===== src/rtl/encrypt_channel_arbiter.sv =====
// encrypt_channel_arbiter
// Shares one byte-wide encrypt/decrypt unit between NUM_REQ requesters.
// A round-robin arbiter issues at most one byte per cycle to the unit. Each
// issued byte's requester id goes into an in-flight tag FIFO. Each unit
// result is popped against that FIFO and returned with its id. Issue is
// credit-limited so that the tag FIFO can never overflow.
// Optional build macro: ARB_GRANT_COUNT_EN adds per-requester 16-bit grant
// counters on output grant_cnt.
module encrypt_channel_arbiter #(
  parameter int NUM_REQ      = 4,
  parameter int ID_W         = 2,
  parameter int MAX_INFLIGHT = 4
) (
  input  logic                           clk,
  input  logic                           rst,
  input  logic [NUM_REQ-1:0]             req_valid,
  input  logic [8*NUM_REQ-1:0]           req_data,
  output logic [NUM_REQ-1:0]             req_ready,
  output logic                           unit_en,
  output logic [7:0]                     unit_din,
  input  logic                           unit_v,
  input  logic [7:0]                     unit_dout,
  output logic                           rsp_valid,
  output logic [7:0]                     rsp_data,
  output logic [ID_W-1:0]                rsp_id,
  output logic [$clog2(MAX_INFLIGHT):0]  inflight,
  output logic                           err_orphan
`ifdef ARB_GRANT_COUNT_EN
  ,
  output logic [16*NUM_REQ-1:0]          grant_cnt
`endif
);

  localparam int PTR_W = $clog2(MAX_INFLIGHT);
  localparam int CNT_W = PTR_W + 1;

  // Arbitration and issue state
  logic [ID_W-1:0]  r_ptr;
  logic             r_unit_en;
  logic [7:0]       r_unit_din;

  // Result path state
  logic             r_rsp_valid;
  logic [7:0]       r_rsp_data;
  logic [ID_W-1:0]  r_rsp_id;
  logic             r_err_orphan;

  // Tag FIFO. Its occupancy is, by definition, the outstanding byte count.
  logic [ID_W-1:0]  r_tag_mem [MAX_INFLIGHT];
  logic [PTR_W-1:0] r_wr_ptr;
  logic [PTR_W-1:0] r_rd_ptr;
  logic [CNT_W-1:0] r_inflight;

  logic             w_found;
  logic [ID_W-1:0]  w_gnt_id;
  logic             w_credit;
  logic             w_hs;
  logic             w_empty;
  logic             w_pop;
  logic             w_orphan;
  logic [7:0]       w_gnt_byte;
  logic [ID_W-1:0]  w_head_tag;
  logic [ID_W-1:0]  w_ptr_next;

  // Round-robin search: first valid requester at or after the pointer, wrapping
  always_comb begin
    // NOTE: every variable written here gets a default first, so no path can
    // leave it unassigned and synthesis cannot infer a latch.
    w_found  = 1'b0;
    w_gnt_id = '0;
    for (int k = 0; k < NUM_REQ; k++) begin
      if (!w_found && req_valid[(int'(r_ptr) + k) % NUM_REQ]) begin
        w_found  = 1'b1;
        w_gnt_id = ID_W'((int'(r_ptr) + k) % NUM_REQ);
      end
    end
  end

  // A full FIFO may still accept a push when a result frees a slot this cycle.
  // At full occupancy the FIFO is non-empty, so that result is never an orphan.
  assign w_credit   = (r_inflight < CNT_W'(MAX_INFLIGHT)) ||
                      ((r_inflight == CNT_W'(MAX_INFLIGHT)) && unit_v);
  assign w_hs       = !rst && w_found && w_credit;
  assign req_ready  = w_hs ? (NUM_REQ'(1) << w_gnt_id) : '0;
  assign w_gnt_byte = req_data[8*int'(w_gnt_id) +: 8];
  assign w_ptr_next = (w_gnt_id == ID_W'(NUM_REQ - 1)) ? '0 : w_gnt_id + ID_W'(1);

  // Emptiness is judged before this cycle's push, so a push and a result in
  // the same cycle on an empty FIFO do not bypass: the result is an orphan.
  assign w_empty    = (r_inflight == '0);
  assign w_pop      = unit_v && !w_empty;
  assign w_orphan   = unit_v && w_empty;
  assign w_head_tag = r_tag_mem[r_rd_ptr];

  // Pointer, unit drive, response register, FIFO pointers/count, orphan flag
  always_ff @(posedge clk) begin
    // NOTE: state registers use non-blocking assignments, so every right-hand
    // side reads the value from before this edge, whatever the statement order.
    if (rst) begin
      r_ptr        <= '0;
      r_unit_en    <= 1'b0;
      r_unit_din   <= '0;
      r_rsp_valid  <= 1'b0;
      r_rsp_data   <= '0;
      r_rsp_id     <= '0;
      r_err_orphan <= 1'b0;
      r_wr_ptr     <= '0;
      r_rd_ptr     <= '0;
      r_inflight   <= '0;
    end else begin
      r_unit_en   <= w_hs;
      r_rsp_valid <= w_pop;
      if (w_hs) begin
        r_ptr      <= w_ptr_next;
        r_unit_din <= w_gnt_byte;
        r_wr_ptr   <= r_wr_ptr + PTR_W'(1);
      end
      if (w_pop) begin
        r_rsp_data <= unit_dout;
        r_rsp_id   <= w_head_tag;
        r_rd_ptr   <= r_rd_ptr + PTR_W'(1);
      end
      case ({w_hs, w_pop})
        2'b10:   r_inflight <= r_inflight + CNT_W'(1);
        2'b01:   r_inflight <= r_inflight - CNT_W'(1);
        default: r_inflight <= r_inflight;
      endcase
      if (w_orphan) begin
        r_err_orphan <= 1'b1;
      end
    end
  end

  // Tag storage write port
  always_ff @(posedge clk) begin
    // NOTE: the tag storage has no reset. Clearing the pointers and the count
    // already makes every entry unreachable, so stale contents are harmless.
    if (w_hs) begin
      r_tag_mem[r_wr_ptr] <= w_gnt_id;
    end
  end

  assign unit_en    = r_unit_en;
  assign unit_din   = r_unit_din;
  assign rsp_valid  = r_rsp_valid;
  assign rsp_data   = r_rsp_data;
  assign rsp_id     = r_rsp_id;
  assign inflight   = r_inflight;
  assign err_orphan = r_err_orphan;

`ifdef ARB_GRANT_COUNT_EN
  logic [15:0] r_grant_cnt [NUM_REQ];

  // Per-requester handshake counters; wrap naturally at 16 bits
  always_ff @(posedge clk) begin
    if (rst) begin
      for (int i = 0; i < NUM_REQ; i++) begin
        r_grant_cnt[i] <= '0;
      end
    end else if (w_hs) begin
      r_grant_cnt[w_gnt_id] <= r_grant_cnt[w_gnt_id] + 16'd1;
    end
  end

  for (genvar gi = 0; gi < NUM_REQ; gi++) begin : g_cnt_out
    assign grant_cnt[16*gi +: 16] = r_grant_cnt[gi];
  end
`endif

endmodule


===== config.mk =====
export PLATFORM = asap7
export DESIGN_NAME = encrypt_channel_arbiter
export DESIGN_NICKNAME = d
export VERILOG_FILES = /design/src/rtl/encrypt_channel_arbiter.sv
export SDC_FILE = /design/constraint.sdc
export NUM_CORES = 1
export LEC_CHECK = 0
export ABC_AREA = 1
export BUFFER_PORTS_ARGS = -buffer_cell BUFx2_ASAP7_75t_R
export CAP_MARGIN = 20
export CELL_PAD_IN_SITES_DETAIL_PLACEMENT = 0
export CELL_PAD_IN_SITES_GLOBAL_PLACEMENT = 1
export CORE_MARGIN = 0.5
export CORE_UTILIZATION = 41
export CORNER = WC
export CTS_CLUSTER_DIAMETER = 50
export DETAILED_ROUTE_END_ITERATION = 10
export PLACE_DENSITY_LB_ADDON = 0.05
export SYNTH_ARGS = -nofsm -noshare
export SYNTH_HDL_FRONTEND = slang
export SYNTH_SLANG_ARGS = --single-unit

===== constraint.sdc =====
# times in ps, capacitances in fF
create_clock -name clk -period 730 [get_ports clk]
set_clock_uncertainty 5 [all_clocks]
set_input_delay 146 -clock clk [delete_from_list [all_inputs] [get_ports clk]]
set_output_delay 146 -clock clk [all_outputs]
set_load 3 [all_outputs]

==> results of run 1 <==
-- worst max-delay path, stage by stage (launching register included) --
cell and delay [ps]:
DFFHQNx1 90, BUFx10 46, INVx3 24, NAND2x1 22
NAND2x1 27, NOR2x1 32, NOR2x1 26, NAND2x1 27
NOR2x1 20, INVx1 19, OAI21x1 38, INVx2 27
AND2x2 33, BUFx2 34
-- per-layer routing --
| metal | global-route usage [%] | up-vias | part of all wire, % |
|---|---|---|---|
| M3 | 15.5 | 102 | 48 |
| M7 | 0 | - | 0 |
| M4 | 2.02 | 44 | 5.4 |
| M5 | 2.48 | 0 | 3.9 |
| M1 | - | 1184 | - |
| M2 | 17.6 | 1392 | 43 |
| M6 | 0 | 0 | 0 |
-- logic make-up (layout without fill, tap and decap cells) --
| group | count (synthesis) | after routing | share of synthesized area (%) |
|---|---|---|---|
| XOR/XNOR | 2 | 2 | 0.873 |
| flip-flops | 38 | 38 | 30.2 |
| AND/OR/NAND/NOR | 117 | 117 | 29.6 |
| AO/OA/AOI/OAI | 98 | 98 | 28.8 |
| buffers and inverters | 63 | 149 | 10.6 |
-- final cells by class --
class	instances	share of cell area [%]
timing repair buffer	91	15.0
tap	68	4.40
sequential	38	24.6
inverter	50	4.98
clock buffer	8	2.49
multi-input combinational	217	48.6
-- metrics by stage --
stage | total power, W | setup TNS (ps) | utilization [%] | instances
after floorplan | 0.000241 | 0 | - | 318
after detailed placement | 0.000261 | 0 | 50.0 | 456
after CTS | 0.000299 | 0 | 51.5 | 464
after global routing | 0.000315 | -1.54 | 52.3 | 472
after global placement | 0.000261 | 0 | 50.0 | 456
final | 0.000302 | 0 | 52.3 | 472
-- cells in the final DEF, fill, tap and decap left out --
| master | count |
|---|---|
| AND2x2 | 16 |
| AND2x4 | 1 |
| AND3x1 | 14 |
| AND4x1 | 1 |
| AO21x1 | 25 |
| AOI211x1 | 1 |
| AOI21x1 | 29 |
| AOI221x1 | 2 |
| BUFx10 | 2 |
| BUFx2 | 95 |
| BUFx24 | 1 |
| BUFx4f | 1 |
| DFFHQNx1 | 38 |
| INVx1 | 47 |
| INVx2 | 2 |
| INVx3 | 1 |
| NAND2x1 | 27 |
| NAND2x2 | 5 |
| NAND3x2 | 1 |
| NOR2x1 | 46 |
| NOR2x2 | 1 |
| NOR3x1 | 2 |
| OA211x2 | 1 |
| OA21x2 | 25 |
| OAI21x1 | 15 |
| OR2x2 | 1 |
| OR3x1 | 2 |
| XNOR2x2 | 1 |
| XOR2x2 | 1 |
-- worst min-delay path by stage --
| stage | to | slack, ps | depth (start not counted) |
|---|---|---|---|
| floorplan | inflight[1] | 84 | 1 |
| global placement | inflight[1] | 90 | 1 |
| detailed placement | inflight[1] | 90 | 1 |
| CTS | rsp_valid | 80 | 2 |
| global route | rsp_valid | 75 | 2 |
| finish | rsp_valid | 83 | 2 |
-- state kept, by name, summed over array words and instances (netlist names) --
| signal | flops |
|---|---|
| r_tag_mem | 8 |
| rsp_data | 8 |
| unit_din | 8 |
| inflight | 3 |
| r_ptr | 2 |
| r_rd_ptr | 2 |
| r_wr_ptr | 2 |
| rsp_id | 2 |
| err_orphan | 1 |
| rsp_valid | 1 |
| unit_en | 1 |
-- power by group through the flow --
stage / Sequential [W] / Clock [W] / Combinational, W
after floorplan: 0.0000826 / 0 / 0.000158
after global placement: 0.0000837 / 0 / 0.000177
after detailed placement: 0.0000836 / 0 / 0.000178
after CTS: 0.0000814 / 0.0000396 / 0.000178
after global routing: 0.0000823 / 0.0000411 / 0.000192
final: 0.0000813 / 0.0000390 / 0.000181
-- repair_timing --
action                                  in CTS  in global routing
endpoints found under the setup margin       4                  4
gates resized for setup                      4                  2
pin swaps                                    0                  2
setup buffers                                0                  8
==> impl_metrics.py, run 1 <==
metrics = {
    "status": {
        "outcome": "finished, final reports clean",
    },
    "logic_synthesis": {
        "synth_warnings": 1,
        "yosysTopAreaCellShare_pct": 30.2,
        "synth_ff_type": "DFFHQNx1",
        "async_flop_share_pct": 0,
        "synth_most_common_cell": "INVx1",
        "netlist_area_sq_um": 36.7,
        "postSynthAreaPerCell_sq_um": 0.115,
        "yosysSeqAreaShare_pct": 30.2,
        "ys_ff_latch": 38,
        "netlist_top_cells_area": "DFFHQNx1, NOR2x1, AOI21x1",
        "syn_inst": 318,
        "synthTopCellsByCount": "INVx1, NOR2x1, DFFHQNx1",
        "yosys.cell_types.count": 29,
        "syn_nets": 365,
        "yosysTopAreaCell": "DFFHQNx1",
    },
    "setup_path": {
        "reg2reg_to": "unit_din[3]",
        "crit_end": "req_ready[1]",
        "required_ps": 579,
        "crit_path_end_kind": "output port",
        "startpoint": "r_ptr[0]",
        "r2r_cells": 11,
        "worstSetupPathType": "flop to output port",
        "cp.arrival_ps": 553,
        "r2r_slack_ps": 174,
        "crit_fanout": 17,
        "reg2reg_from": "r_ptr[0]",
        "startpoint_type": "flop",
    },
    "layout": {
        "num_antenna_cells": 0,
        "design_area_sq_um": 45.1,
        "multi_input_area_sq_um": 21.9,
        "fillCellCount": 520,
        "ff_latch_area_sq_um": 11.1,
        "fin_nets": 450,
        "drive_above_1_share_pct": 38.4,
        "syn_to_final_growth_pct": 22.8,
    },
    "cts": {
        "cts_max_path_buffers": 2,
        "cts_hold_buf": 0,
        "clock_latency_ps": 79,
        "cts_tree": "done",
        "cts_buffers": 5,
        "cts_sinks": 38,
        "cts_root_buf": "BUFx2",
        "htree_levels": 2,
        "cts.reportedPaths.clkPinSlew_ps": 56,
    },
    "routing": {
        "drc_errors": 0,
        "vias": 2722,
        "final_antenna_net_count": 0,
        "postRouteWirelength_um": 671,
        "wl_per_cell_um": 1.42,
        "route.m4.wl_um": 36,
        "first_iter_violations": 42,
        "wl_m3_um": 322,
        "vias_per_cell": 5.77,
        "wl_m2_um": 286,
        "first_pass_iters": 2,
    },
    "global_routing": {
        "grt_first_pass_wirelength_mm": 1.12,
        "grt_max_degree": 18,
        "grt_pass1_vias": 2740,
        "grt_overflow_total": 0,
        "grt_usage_pct": 7.72,
    },
    "timing": {
        "hold_slack_ps": 83.4,
        "finalHoldViolCount": 0,
        "setup_viol": 0,
        "layout_setup_ws_ps": 26.2,
        "tightest_slew_ps": 219,
        "timing.fmax_mhz": 1420,
        "max_slew_margin_pct": 31.7,
        "period_share_pct": 96.4,
        "period_needed_ps": 704,
        "drv_slew": 0,
        "rsz0062_at_grt": "true",
    },
    "die": {
        "die_y_um": 10.5,
        "start_util_pct": 42.6,
        "fp.dieW_um": 10.5,
        "fp-row-count": 34,
        "die_area_sq_um": 109,
        "ioPinCount": 75,
        "coreArea_sq_um": 86.3,
    },
    "place": {
        "placed_area_sq_um": 43.1,
        "dp_hpwl_um": 527,
        "port_buffers": 74,
        "pre_cts_slack_ps": 75.4,
        "place.gp.congestion": 0.522,
    },
    "power_and_ir_drop": {
        "netSwitchingFraction_pct": 43.5,
        "p_per_area_nw_per_um2": 6690,
        "internal-power_w": 0.000170,
        "p_sw_w": 0.000131,
        "leakage_nw": 510,
        "p_seq_share_pct": 27.0,
        "p_comb_share_pct": 60.1,
        "p_clk_share_pct": 12.9,
        "ir_drop_uv": 2120,
    },
    "hold_path": {
        "hold_class": "input pin to flop",
        "hp-start": "unit_v",
    },
    "run": {
        "maxCapViolCount": 0,
    },
}
Note: power is estimated with default switching activity, not from simulation.
==> run 2, diff against run 1 <==
ABC_AREA = default   (was 1)
CORE_UTILIZATION = 39   (was 41)
==> run 2 against run 1 <==
Effect of this change:
- final cell count shrank 20%
- hold slack got worse by 5.4 ps
- largest cell class unchanged
- highest routed layer unchanged
- maximum frequency rose by 16%
- sequential cell count unchanged
- non-clock buffer count shrank 15
- die area decreased by 11%
- setup slack gained 96 ps
- clock power fell by 20%
- count of clock-buffer cells in the layout is 1 lower
- core utilization is 3.7 points lower
- critical endpoint is now req_ready[3]
- first-iteration DRC count fell by 36%
==> impl_metrics.py, run 2 <==
metrics = {
    "layout": {
        "layout_commonest_cell": "BUFx2",
        "fillCellCount": 453,
        "drive_above_1_share_pct": 45.0,
        "fin_nets": 359,
        "syn_to_final_growth_pct": 20.8,
        "final_cell_mix": "BUFx2, INVx1, AO21x1, DFFHQNx1, OA211x2",
        "num_antenna_cells": 0,
        "fin_cells": 377,
    },
    "logic_synthesis": {
        "synth_comb_area_leader": "compound AO/OA/AOI/OAI gates",
        "synthTopCellsByCount": "INVx1, AO21x1, DFFHQNx1",
        "netlist_area_sq_um": 30.6,
        "async_flop_share_pct": 0,
        "yosysTopAreaCellShare_pct": 36.2,
        "synth_ff_type": "DFFHQNx1",
        "ys_ff_latch": 38,
        "postSynthAreaPerCell_sq_um": 0.122,
        "synth_simple_gate_area_share_pct": 16.4,
        "syn_nets": 298,
        "synth_most_common_cell": "INVx1",
        "synth_xor_area_share_pct": 2.62,
        "syn_inst": 251,
        "yosysTopAreaCell": "DFFHQNx1",
        "yosys.cell_types.count": 27,
        "netlist_top_cells_area": "DFFHQNx1, AO21x1, OA211x2",
        "synth_warnings": 1,
        "yosysSeqAreaShare_pct": 36.2,
        "synth_fa_ha_area_share_pct": 0,
        "synth-compound-area-share_pct": 32.7,
    },
    "global_routing": {
        "m3_usage_pct": 13.8,
        "use_m2_pct": 17.0,
        "grt_usage_pct": 7.43,
        "globalRoutem4Util_pct": 3.25,
        "grt_pass1_vias": 2265,
        "grt_first_pass_wirelength_um": 957,
        "grt_overflow_total": 0,
        "grt_busiest_layer": "M2",
        "grt_max_degree": 27,
    },
    "timing": {
        "max_slew_margin_pct": 50.5,
        "tightest_slew_ps": 158,
        "finalHoldViolCount": 0,
        "setup-tns-final_ps": 0,
        "period_needed_ps": 608,
        "timing.fmax_mhz": 1650,
        "setup_viol": 0,
        "period_share_pct": 83.3,
        "drv_slew": 0,
        "rsz0062_at_grt": "false",
    },
    "place": {
        "port_buffers": 74,
        "dp_hpwl_um": 434,
        "dp.cells": 369,
        "place.gp.congestion": 0.516,
    },
    "power_and_ir_drop": {
        "p_comb_share_pct": 41.2,
        "p_clk_share_pct": 17.1,
        "p_sw_w": 0.0000591,
        "p_per_area_nw_per_um2": 4930,
        "netSwitchingFraction_pct": 32.5,
        "leakage_nw": 422,
        "p_seq_share_pct": 41.7,
        "ir_drop_uv": 1020,
        "internal-power_w": 0.000122,
    },
    "routing": {
        "wl_per_cell_um": 1.51,
        "postRouteWirelength_um": 569,
        "first_pass_iters": 4,
        "drc_errors": 0,
        "vias_per_cell": 6.18,
        "first_iter_violations": 27,
        "final_antenna_net_count": 0,
        "vias": 2329,
    },
    "setup_path": {
        "crit_fanout": 18,
        "cpPeakStageDelay_ps": 82,
        "cpLargestDelayFamily": "simple AND/OR/NAND/NOR gates",
        "crit_top_cell": "BUFx2",
        "cp_cell_sequence": "BUFx2 -> OR4x1 -> NAND3x2 -> INVx3 -> AND3x1 -> BUFx2",
        "cp_num_buf_inv": 3,
        "worstSetupPathType": "input pin to output port",
        "slowest_stage": "OR4x1",
        "required_ps": 579,
        "cp.arrival_ps": 457,
        "startpoint_type": "input pin",
        "crit_path_end_kind": "output port",
    },
    "cts": {
        "cts_sinks": 38,
        "cts_tree": "done",
        "cts_setup_buffers": 0,
        "cts_hold_buf": 0,
        "post_cts_resized": 0,
        "clock_latency_ps": 80,
        "cts_buffers": 5,
        "cts.reportedPaths.clkPinSlew_ps": 58,
        "htree_levels": 2,
        "cts_max_path_buffers": 2,
        "cts_root_buf": "BUFx2",
    },
    "die": {
        "die_y_um": 9.85,
        "coreArea_sq_um": 76.0,
        "die_area_sq_um": 97.1,
        "ioPinCount": 75,
        "start_util_pct": 40.2,
        "fp.dieW_um": 9.85,
        "fp-row-count": 32,
    },
    "run": {
        "maxCapViolCount": 0,
    },
    "status": {
        "outcome": "finished, final reports clean",
    },
    "hold_path": {
        "hold_class": "input pin to flop",
    },
}
run 2: area by class of cell:
type	count	area (sq um)	share of cell area [%]
multi-input cells	151	15.8	42.8
flip-flops and latches	38	11.1	30.0
repair buffers	76	5.54	15.0
well taps	64	1.87	5.05
inverters	40	1.78	4.82
clock buffers	7	0.773	2.09
clock inverters	1	0.0729	0.197
run 2: cell families after synthesis:
family                 after synthesis
flip-flops                          38
AND/OR/NAND/NOR                     53
AO/OA/AOI/OAI                       93
XOR/XNOR                             5
buffers and inverters               62
run 2: path summary, 6_finish.rpt:
kind                        start         endpoint  slack, ps  depth (start not counted)
setup / recovery     req_valid[0]     req_ready[3]        122                          6
hold / removal                rst      inflight[2]         78                          2
setup reg to reg         r_ptr[1]      unit_din[1]        258                          5
hold reg to reg   r_tag_mem[3][1]  r_tag_mem[3][1]         92                          2
run 2: per-stage QoR:
step	instance area (sq um)	setup slack [ps]	hold slack (ps)	util (%)	power, W
after floorplan	30.6	192	89.6	-	0.000142
after global placement	36.1	127	92.6	47.5	0.000154
after detailed placement	36.1	124	92.9	47.5	0.000154
after CTS	36.9	122	75.8	48.6	0.000183
after global routing	36.9	104	73.3	48.6	0.000189
final	36.9	122	78.0	48.6	0.000182
run 2: power by group through the flow:
stage | sequential (W) | clock (W) | combinational, W
after CTS | 0.0000760 | 0.0000315 | 0.0000757
after detailed placement | 0.0000782 | 0 | 0.0000755
after global placement | 0.0000782 | 0 | 0.0000756
final | 0.0000759 | 0.0000311 | 0.0000750
after floorplan | 0.0000770 | 0 | 0.0000646
after global routing | 0.0000767 | 0.0000325 | 0.0000798
run 2: metal layers:
layer,part of all wire (%),wire length [um]
M2,44,251
M3,44,250
M4,7.9,45
M5,3.7,21
M6,0,0
M7,0,0
==> run 3, diff against run 2 <==
ABC_AREA = 1   (was default)
CORE_UTILIZATION = 41   (was 39)
clock period = 580 ps   (was 730 ps; I/O delays follow)
==> run 3 against run 2 <==
Effect of this change:
- the run now ends with negative setup slack unresolved
- critical path depth up 5
- global-route usage up 0.74 points
- core utilization up 4.9 points
- largest power group is now combinational cells
- highest routed layer unchanged
==> impl_metrics.py, run 3 (same netlist as run 1, synthesis figures left out) <==
metrics = {
    "status": {
        "outcome": "complete, but fails checks",
        "violations": "negative setup slack",
    },
    "cts": {
        "clock_latency_ps": 80,
        "cts_buffers": 5,
        "cts_tree": "done",
        "cts_sinks": 38,
        "cts_root_buf": "BUFx2",
        "htree_levels": 2,
        "cts.reportedPaths.clkPinSlew_ps": 56,
        "cts_max_path_buffers": 2,
    },
    "timing": {
        "layout_setup_ws_ps": -75.2,
        "max_slew_margin_pct": 58.3,
        "hold_slack_ps": 56.2,
        "drv_slew": 0,
        "timing.fmax_mhz": 1530,
        "period_share_pct": 113,
        "rsz0062_at_grt": "true",
        "finalHoldViolCount": 0,
        "tightest_slew_ps": 133,
        "setup_viol": 4,
        "period_needed_ps": 655,
    },
    "hold_path": {
        "hold_class": "input pin to flop",
    },
    "power_and_ir_drop": {
        "ir_drop_uv": 2530,
        "power_w": 0.000379,
        "p_seq_share_pct": 27.1,
        "p_clk_share_pct": 7.8,
        "netSwitchingFraction_pct": 44.4,
        "p_sw_w": 0.000168,
        "p_per_area_nw_per_um2": 8220,
        "leakage_nw": 533,
        "p_comb_share_pct": 65.1,
        "internal-power_w": 0.000210,
    },
    "layout": {
        "num_antenna_cells": 0,
        "syn_to_final_growth_pct": 25.6,
        "fin_nets": 465,
        "fin_cells": 487,
        "layout_commonest_cell": "BUFx2",
        "fillCellCount": 509,
        "drive_above_1_share_pct": 41.5,
        "final_cell_mix": "BUFx2, INVx1, NOR2x1",
    },
    "global_routing": {
        "grt_max_degree": 18,
        "grt_overflow_total": 0,
        "grt_usage_pct": 8.17,
        "grt_pass1_vias": 2857,
        "grt_first_pass_wirelength_mm": 1.18,
    },
    "setup_path": {
        "crit_path_end_kind": "output port",
        "required_ps": 459,
        "crit_fanout": 4,
        "worstSetupPathType": "flop to output port",
        "startpoint_type": "flop",
        "cp.arrival_ps": 534,
    },
    "routing": {
        "wl_per_cell_um": 1.42,
        "first_pass_iters": 3,
        "drc_errors": 0,
        "first_iter_violations": 57,
        "final_antenna_net_count": 0,
        "vias": 2824,
        "postRouteWirelength_um": 693,
        "vias_per_cell": 5.80,
    },
    "die": {
        "die_y_um": 10.5,
        "fp.dieW_um": 10.5,
        "die_area_sq_um": 109,
        "start_util_pct": 42.6,
        "coreArea_sq_um": 86.3,
        "ioPinCount": 75,
        "fp-row-count": 34,
    },
    "place": {
        "place.gp.congestion": 0.530,
        "dp_hpwl_um": 532,
        "port_buffers": 74,
        "dp.cells": 464,
    },
    "run": {
        "maxCapViolCount": 0,
    },
}
==> run 3: cell types whose count changed in the layout (fill, tap and decap cells not counted), moves of 7 or more <==
cell / before / now
AO21x1: 38 / 25
NAND2x1: 11 / 26
BUFx3: 0 / 7
AO221x1: 8 / 0
OA21x2: 11 / 25
AND2x2: 8 / 16
AOI21x1: 3 / 29
OA211x2: 27 / 1
OAI21x1: 3 / 15
NOR2x1: 5 / 44
BUFx2: 81 / 100
==> run 3: through the flow <==
| stage | setup WS (ps) | TNS (ps) | utilization (%) | instance area, sq um |
|---|---|---|---|---|
| 6_report | -75.2 | -284 | 53.5 | 46.1 |
| 5_1_grt | -100 | -382 | 53.5 | 46.1 |
| 4_1_cts | -81.4 | -297 | 53.5 | 46.1 |
| 3_5_place_dp | -8.56 | -8.56 | 50.8 | 43.8 |
| 3_3_place_gp | 1.54 | 0 | 50.8 | 43.8 |
| 2_1_floorplan | 7.96 | 0 | - | 36.7 |
==> run 3: repair_timing <==
item                       CTS  global route
hold buffers                 0             0
resized for setup           19             1
pin swaps                   18             4
setup endpoints to repair    4             5
gates cloned                 2             0
setup buffers               13             2
==> run 3: routing by layer <==
metal  wire, um  GRT usage, %
M3          344          16.5
M5           28          2.82
M4           51          2.39
M6            0             0
M7            0             0
M2          269          18.1
==> run 3: final cells by class <==
| class | count | area [sq um] | area share (%) |
|---|---|---|---|
| clock buffers | 7 | 0.510 | 1.11 |
| clock inverters | 1 | 0.0729 | 0.158 |
| inverters | 50 | 2.32 | 5.02 |
| multi-input cells | 217 | 21.9 | 47.6 |
| flip-flops and latches | 38 | 11.1 | 24.0 |
| well taps | 68 | 1.98 | 4.30 |
| repair buffers | 106 | 8.24 | 17.9 |
==> run 3: power by group through the flow <==
stage                     clock network (W)  logic, W  registers (W)
after CTS                         0.0000301  0.000250       0.000103
after global routing              0.0000320  0.000261       0.000104
after detailed placement                  0  0.000229       0.000105
after floorplan                           0  0.000199       0.000104
final                             0.0000296  0.000247       0.000103
after global placement                    0  0.000229       0.000105
==> run 3: path summary, 6_finish.rpt <==
| kind | from | endpoint | slack, ps | depth (start not counted) |
|---|---|---|---|---|
| setup / recovery | r_ptr[0] | req_ready[0] | -75 | 11 |
| hold / removal | unit_v | rsp_valid | 56 | 2 |
| setup reg to reg | r_ptr[0] | unit_din[7] | 32 | 13 |
| hold reg to reg | inflight[1] | inflight[1] | 92 | 1 |
==> run 3: worst max-delay path, stage by stage (launching register included) <==
cell      delay [ps]
DFFHQNx1         109
BUFx3             49
XNOR2x2           66
OAI21x1           17
NAND2x1           25
NAND2x1           31
NOR2x1            19
INVx1             19
OAI21x1           32
BUFx3             41
NOR2x2            17
BUFx6f            27
